**src/rtl/init_write_sequencer.sv**
```systemverilog
// ---------------------------------------------------------------------------
// init_write_sequencer
//
// Purpose:
//   Sits between the power-on init generator and the BTB, BHT and register
//   file write ports. The generator streams (addr, data) pairs per table, but
//   not necessarily starting at address 0. This block takes one clean,
//   in-order sweep (0 .. DEPTH-1) from each stream and writes it. It keeps the
//   pipeline stalled until all three tables are initialised, and then hands
//   the write ports over to the pipeline.
//
// Ports:
//   clk, rst_ni              clock, synchronous active-low reset
//   init_req_i               one-cycle pulse: redo the whole initialisation
//   gen_{btb,bht,reg}_*_i    generator init streams (addr + data per table)
//   cpu_{btb,bht,reg}_*_i    pipeline write ports (used only once DONE)
//   {btb,bht,reg}_*_o        registered table write ports
//   cpu_stall_o              high while any table is still uninitialised
//   init_done_o              high once all tables are initialised
//   seq_err_o                one-cycle pulse on an out-of-order generator addr
//
// Contents:
//   init_write_tracker       sweep tracker for one table
//   init_write_sequencer     top: three trackers plus the SWEEP/DONE FSM
// ---------------------------------------------------------------------------

// Tracks one table's sweep. It accepts generator addresses 0, 1, 2, ... in
// order. Any break in that order drops the partial sweep, and tracking resumes
// at the next address 0. Once DEPTH writes have been accepted the tracker goes
// quiet until it is cleared.
module init_write_tracker #(
    parameter  int DEPTH = 256,
    localparam int AW    = $clog2(DEPTH),
    localparam int CW    = $clog2(DEPTH + 1)
) (
    input  logic          clk,
    input  logic          rst_ni,
    input  logic          i_clear,   // restart the sweep from scratch
    input  logic [AW-1:0] i_addr,    // generator address this cycle
    output logic          o_we,      // accept this cycle's generator write
    output logic          o_err,     // out-of-order address seen mid-sweep
    output logic          o_done     // full sweep completed (sticky)
);

    logic          r_started;
    logic [CW-1:0] r_cnt;            // next expected address == writes so far
    logic          r_done;

    logic          w_started_nx;
    logic [CW-1:0] w_cnt_nx;
    logic          w_done_nx;
    logic          w_in_order;

    assign w_in_order = r_started && (CW'(i_addr) == r_cnt);
    assign o_done     = r_done;

    // NOTE: every signal driven here gets a default first, so no path through
    // the block leaves a value unassigned (which would infer a latch).
    always_comb begin
        w_started_nx = r_started;
        w_cnt_nx     = r_cnt;
        w_done_nx    = r_done;
        o_we         = 1'b0;
        o_err        = 1'b0;
        if (!r_done) begin
            if (w_in_order) begin
                o_we     = 1'b1;
                w_cnt_nx = r_cnt + CW'(1);
                if (w_cnt_nx == CW'(DEPTH)) begin
                    w_done_nx = 1'b1;
                end
            end else begin
                // Not started, or a break in the sequence. A break reports an
                // error. Either way an address 0 begins a fresh sweep at once.
                o_err = r_started;
                if (i_addr == '0) begin
                    o_we         = 1'b1;
                    w_started_nx = 1'b1;
                    w_cnt_nx     = CW'(1);
                    w_done_nx    = (DEPTH == 1);
                end else begin
                    w_started_nx = 1'b0;
                    w_cnt_nx     = '0;
                end
            end
        end
    end

    // NOTE: state registers use non-blocking assignments so every flop
    // samples the pre-edge values, independent of statement order.
    always_ff @(posedge clk) begin
        if (!rst_ni || i_clear) begin
            r_started <= 1'b0;
            r_cnt     <= '0;
            r_done    <= 1'b0;
        end else begin
            r_started <= w_started_nx;
            r_cnt     <= w_cnt_nx;
            r_done    <= w_done_nx;
        end
    end

endmodule

module init_write_sequencer #(
    parameter  int BTB_DEPTH = 256,
    parameter  int BHT_DEPTH = 256,
    parameter  int REG_DEPTH = 32,
    parameter  int BTB_W     = 40,
    parameter  int BHT_W     = 2,
    parameter  int REG_W     = 32,
    localparam int BTB_AW    = $clog2(BTB_DEPTH),
    localparam int BHT_AW    = $clog2(BHT_DEPTH),
    localparam int REG_AW    = $clog2(REG_DEPTH)
) (
    input  logic              clk,
    input  logic              rst_ni,
    input  logic              init_req_i,
    input  logic [BTB_W-1:0]  gen_btb_data_i,
    input  logic [BTB_AW-1:0] gen_btb_addr_i,
    input  logic [BHT_W-1:0]  gen_bht_data_i,
    input  logic [BHT_AW-1:0] gen_bht_addr_i,
    input  logic [REG_W-1:0]  gen_reg_data_i,
    input  logic [REG_AW-1:0] gen_reg_addr_i,
    input  logic              cpu_btb_we_i,
    input  logic [BTB_AW-1:0] cpu_btb_addr_i,
    input  logic [BTB_W-1:0]  cpu_btb_data_i,
    input  logic              cpu_bht_we_i,
    input  logic [BHT_AW-1:0] cpu_bht_addr_i,
    input  logic [BHT_W-1:0]  cpu_bht_data_i,
    input  logic              cpu_reg_we_i,
    input  logic [REG_AW-1:0] cpu_reg_addr_i,
    input  logic [REG_W-1:0]  cpu_reg_data_i,
    output logic              btb_we_o,
    output logic [BTB_AW-1:0] btb_addr_o,
    output logic [BTB_W-1:0]  btb_data_o,
    output logic              bht_we_o,
    output logic [BHT_AW-1:0] bht_addr_o,
    output logic [BHT_W-1:0]  bht_data_o,
    output logic              reg_we_o,
    output logic [REG_AW-1:0] reg_addr_o,
    output logic [REG_W-1:0]  reg_data_o,
    output logic              cpu_stall_o,
    output logic              init_done_o,
    output logic              seq_err_o
);

    typedef enum logic {
        ST_SWEEP = 1'b0,
        ST_DONE  = 1'b1
    } state_t;

    state_t r_state;

    logic w_btb_we, w_btb_err, w_btb_done;
    logic w_bht_we, w_bht_err, w_bht_done;
    logic w_reg_we, w_reg_err, w_reg_done;
    logic w_all_done;
    logic w_btb_take, w_bht_take, w_reg_take;

    init_write_tracker #(.DEPTH(BTB_DEPTH)) u_btb_trk (
        .clk(clk), .rst_ni(rst_ni), .i_clear(init_req_i), .i_addr(gen_btb_addr_i),
        .o_we(w_btb_we), .o_err(w_btb_err), .o_done(w_btb_done)
    );
    init_write_tracker #(.DEPTH(BHT_DEPTH)) u_bht_trk (
        .clk(clk), .rst_ni(rst_ni), .i_clear(init_req_i), .i_addr(gen_bht_addr_i),
        .o_we(w_bht_we), .o_err(w_bht_err), .o_done(w_bht_done)
    );
    init_write_tracker #(.DEPTH(REG_DEPTH)) u_reg_trk (
        .clk(clk), .rst_ni(rst_ni), .i_clear(init_req_i), .i_addr(gen_reg_addr_i),
        .o_we(w_reg_we), .o_err(w_reg_err), .o_done(w_reg_done)
    );

    assign w_all_done = w_btb_done && w_bht_done && w_reg_done;

    // A re-init request during a sweep discards this cycle's generator beat:
    // the trackers are being cleared on the same edge.
    assign w_btb_take = w_btb_we && !init_req_i;
    assign w_bht_take = w_bht_we && !init_req_i;
    assign w_reg_take = w_reg_we && !init_req_i;

    always_ff @(posedge clk) begin
        if (!rst_ni) begin
            r_state     <= ST_SWEEP;
            btb_we_o    <= 1'b0;
            btb_addr_o  <= '0;
            btb_data_o  <= '0;
            bht_we_o    <= 1'b0;
            bht_addr_o  <= '0;
            bht_data_o  <= '0;
            reg_we_o    <= 1'b0;
            reg_addr_o  <= '0;
            reg_data_o  <= '0;
            cpu_stall_o <= 1'b1;
            init_done_o <= 1'b0;
            seq_err_o   <= 1'b0;
        end else begin
            case (r_state)
                ST_SWEEP: begin
                    // Only tracker writes reach the tables. Pipeline writes are
                    // dropped. Idle cycles drive zero address and data.
                    btb_we_o    <= w_btb_take;
                    btb_addr_o  <= w_btb_take ? gen_btb_addr_i : '0;
                    btb_data_o  <= w_btb_take ? gen_btb_data_i : '0;
                    bht_we_o    <= w_bht_take;
                    bht_addr_o  <= w_bht_take ? gen_bht_addr_i : '0;
                    bht_data_o  <= w_bht_take ? gen_bht_data_i : '0;
                    reg_we_o    <= w_reg_take;
                    reg_addr_o  <= w_reg_take ? gen_reg_addr_i : '0;
                    reg_data_o  <= w_reg_take ? gen_reg_data_i : '0;
                    seq_err_o   <= !init_req_i && (w_btb_err || w_bht_err || w_reg_err);
                    cpu_stall_o <= 1'b1;
                    init_done_o <= 1'b0;
                    if (!init_req_i && w_all_done) begin
                        r_state     <= ST_DONE;
                        cpu_stall_o <= 1'b0;
                        init_done_o <= 1'b1;
                    end
                end
                ST_DONE: begin
                    // Pipeline owns the ports. x0 is never rewritten, so it
                    // keeps its init value.
                    btb_we_o    <= cpu_btb_we_i;
                    btb_addr_o  <= cpu_btb_addr_i;
                    btb_data_o  <= cpu_btb_data_i;
                    bht_we_o    <= cpu_bht_we_i;
                    bht_addr_o  <= cpu_bht_addr_i;
                    bht_data_o  <= cpu_bht_data_i;
                    reg_we_o    <= cpu_reg_we_i && (cpu_reg_addr_i != '0);
                    reg_addr_o  <= cpu_reg_addr_i;
                    reg_data_o  <= cpu_reg_data_i;
                    seq_err_o   <= 1'b0;
                    cpu_stall_o <= 1'b0;
                    init_done_o <= 1'b1;
                    if (init_req_i) begin
                        r_state     <= ST_SWEEP;
                        cpu_stall_o <= 1'b1;
                        init_done_o <= 1'b0;
                    end
                end
                default: begin
                    r_state <= ST_SWEEP;
                end
            endcase
        end
    end

endmodule

```
**config.mk**
```make
export PLATFORM = ihp-sg13g2
export DESIGN_NAME = init_write_sequencer
export DESIGN_NICKNAME = d
export VERILOG_FILES = /design/src/rtl/init_write_sequencer.sv
export SDC_FILE = /design/constraint.sdc
export NUM_CORES = 1
export LEC_CHECK = 0
export BUFFER_PORTS_ARGS = -buffer_cell sg13g2_buf_4
export CAP_MARGIN = 5
export CORE_ASPECT_RATIO = 1.4
export CORE_MARGIN = 35
export CORE_UTILIZATION = 45
export DETAILED_ROUTE_END_ITERATION = 12
export PLACE_DENSITY_LB_ADDON = 0.1
export SLEW_MARGIN = 10
export SYNTH_ARGS = -nofsm -noshare
export SYNTH_HDL_FRONTEND = slang
export SYNTH_SLANG_ARGS = --single-unit
```
**constraint.sdc**
```tcl
create_clock -name clk -period 1.44 [get_ports clk]
set_input_delay 0.072 -clock clk [delete_from_list [all_inputs] [get_ports clk]]
set_output_delay 0.072 -clock clk [all_outputs]
set_load 0.02 [all_outputs]
```
==> results.json <==
{
  "place_congestion": 0.628,
  "rows": 47,
  "violations": "max-fanout violations",
  "clk_latency_ns": 0.37,
  "area_delta_synth_final_pct": 93.7,
  "syn_avg_cell_area_sq_um": 18.0,
  "dr.pass1.iters": 5,
  "fin_skew_ns": 0.00819,
  "status": "finished with violations",
  "synth.yosys.warnings": 1,
  "num_tap_cells": 0,
  "cts.clk_slew.worst_paths_ns": 0.03,
  "critPathMaxFanout": 8,
  "min_period_over_period_pct": 97.9,
  "seq_area_frac_synth_pct": 59.8,
  "drc": 0,
  "cts_tree": "built",
  "dieArea_sq_um": 50700,
  "cts.path.max_buffers": 3,
  "wirelength_metal2_um": 25000,
  "synth.top_cell.area_share_pct": 59.8,
  "hold_viol_final": 0,
  "core_region_area_sq_um": 23100,
  "drv_fanout": 1,
  "htreeDepth": 5,
  "powerDensity_nw_per_um2": 506,
  "crit_slowest_cell": "dfrbpq_1",
  "power_mw": 10.5,
  "worstSetupStartpointType": "register",
  "critPathArrivalTime_ns": 1.65,
  "setup_viol": 0,
  "wl_metal4_um": 3320,
  "irDropWorstVdd_v": 0.00548,
  "wl_per_cell_um": 37.2,
  "drt_wl_total_um": 47700,
  "initial_core_util_pct": 46.4,
  "drv_slew": 0,
  "cts_root_buf": "buf_8",
  "routed_via_density": 5.56,
  "synth-seq-cells": 131,
  "first_global_vias": 7195,
  "antenna_left": 0,
  "required_ns": 1.68,
  "synth_flop_cell": "dfrbpq_1",
  "power_leakage_nw": 422,
  "whs_ns": 0.0316,
  "path_cells": "xnor2_1 -> nand3_1 -> or3_1 -> a21oi_2 -> buf_1 -> a21o_1",
  "grt_remaining_overflow": 0,
  "cap_violations": 0,
  "worst_pin_slew_ns": 0.270,
  "io_pins": 297,
  "drt_iter0_drc": 568,
  "hold_class": "primary input to register",
  "final.min_clock_period_ns": 1.41,
  "yosys.cell_types.count": 30,
  "synthTopCellsByArea": "dfrbpq_1 (60%), o21ai_1 (5.3%), a21o_1 (4.9%)",
  "reg2reg_depth": 6,
  "syn_inst": 595,
  "cp_top_family": "compound AO/OA/AOI/OAI gates",
  "n_antenna_cell": 0,
  "portBuffers": 296,
  "nets": 1479,
  "cts.sinks": 131,
  "num_vias": 7140,
  "fmax_ghz": 0.709,
  "setup_tns_ns": 0,
  "die_width_um": 200,
  "grtUsageTotal_pct": 12.1,
  "slew_headroom_pct": 89.2,
  "dp_hpwl_um": 29000,
  "criticalPathCategory": "register to register",
  "hold_depth": 5,
  "syn_area_sq_um": 10700,
  "synth.largest_area_cell": "dfrbpq_1",
  "grt_max_degree": 17,
  "numCtsBuffers": 49,
  "cp-end-kind": "register",
  "layout-drive-gt1-share_pct": 28.3,
  "max_stage_delay_ns": 0.23,
  "wl_metal3_um": 19500,
  "antenna_found_initial": 1,
  "die_height_um": 253,
  "pre_cts_ws_ns": 0.136,
  "postLayoutSetupSlackWorst_ns": 0.0303,
  "grt_pass1_wl_um": 64900,
  "path_depth": 6,
  "crit_buf_inv": 1
}
-- routing by layer --
metal,up-vias,GRT usage (%),part of all wire [%]
Metal3,348,17.0,41
Metal1,3280,-,-
Metal2,3506,31.6,52
Metal5,-,0,0.017
Metal4,6,1.06,6.9
-- sequential cells by signal (all words and copies together) (netlist names), 5 cells and up --
| register | cells |
|---|---|
| bht_addr_o | 8 |
| u_reg_trk.r_cnt | 6 |
| u_btb_trk.r_cnt | 9 |
| u_bht_trk.r_cnt | 9 |
| reg_addr_o | 5 |
| reg_data_o | 32 |
| btb_data_o | 40 |
| btb_addr_o | 8 |
-- timing repair --
action	4_1_cts	5_1_grt
gates resized for setup	0	3
hold buffers	194	0
setup buffers	0	3
endpoints found under the setup margin	0	39
endpoints found under the hold margin	100	0
-- synth_stat cells (all sizes together), types with 2 or more instances --
cell type and instances:
or3 5, or2 2, nor2b 7, nand4 9, dfrbpq 131, nor4 10
a21oi 13, mux2 3, a21o 41, nor3 10, and2 45, o21ai 63
inv 62, nor2 34, xnor2 29, nand3 13, xor2 12, nand2b 4
buf 29, nand2 70
-- cell families (layout without fill, tap and decap cells) --
group / Yosys count / count (layout) / share of synthesized area [%]
and+or+nand+nor: 210 / 210 / 16.9
muxes: 3 / 3 / 0.507
DFF: 131 / 131 / 59.8
xor gates and xnor gates: 41 / 41 / 5.55
other: 1 / 131 / 0.0677
AOI/OAI and AO/OA: 118 / 118 / 11.4
buffers and inverters: 91 / 650 / 5.75
-- path summary, 6_finish.rpt --
check / from / slack, ns / end
hold / removal: gen_bht_addr_i[7] / 0.03 / bht_addr_o[7]$_SDFF_PN0_
setup reg to reg: u_btb_trk.r_cnt[5]$_SDFFE_PP0N_ / 0.03 / btb_data_o[28]$_SDFF_PN0_
setup / recovery: u_btb_trk.r_cnt[5]$_SDFFE_PP0N_ / 0.03 / btb_data_o[28]$_SDFF_PN0_
hold reg to reg: u_btb_trk.r_started$_SDFFE_PP0P_ / 0.33 / u_btb_trk.r_started$_SDFFE_PP0P_
-- metrics by stage --
| stage | instances | utilization (%) | area (sq um) |
|---|---|---|---|
| after global routing | 1284 | 89.9 | 20800 |
| after floorplan | 725 | - | 11700 |
| final | 1284 | 89.9 | 20800 |
| after global placement | 1035 | 69.4 | 16000 |
| after CTS | 1281 | 89.7 | 20700 |
| after detailed placement | 1035 | 69.4 | 16000 |
-- report_power, final --
part	internal (mW)	switching (mW)
sequential	4.93	0.00157
combinational	0.554	0.261
clock	3.30	1.46
total	8.78	1.72
-- tightest hold or removal path, cell delays in order --
cell and delay (ns):
buf_4 0.06, inv_1 0.03, nor4_1 0.04, a22oi_1 0.10
nor2_1 0.05
-- cell type report --
cell class | instances | area, sq um
repair buffers | 536 | 7860
flip-flops and latches | 131 | 6420
multi-input cells | 372 | 3690
fillers | 553 | 2340
clock buffers | 49 | 1500
tie cells | 131 | 951
inverters | 62 | 337
clock inverters | 3 | 16.3
-- cell usage in the layout (no fill, tap or decap), types with 3 or more instances in the layout --
master         count
buf_4            301
dlygate4sd3_1    194
dfrbpq_1         131
tiehi            131
nand2_1           68
inv_1             65
o21ai_1           63
and2_1            45
a21o_1            41
nor2_1            34
buf_8             34
buf_1             33
xnor2_1           29
buf_16            16
nand3_1           13
xor2_1            12
a21oi_1           12
nand4_1            9
nor3_1             9
nor4_1             8
nor2b_1            7
buf_2              7
or3_1              5
nand2b_1           4
mux2_1             3
(Power assumes the default switching activity.)
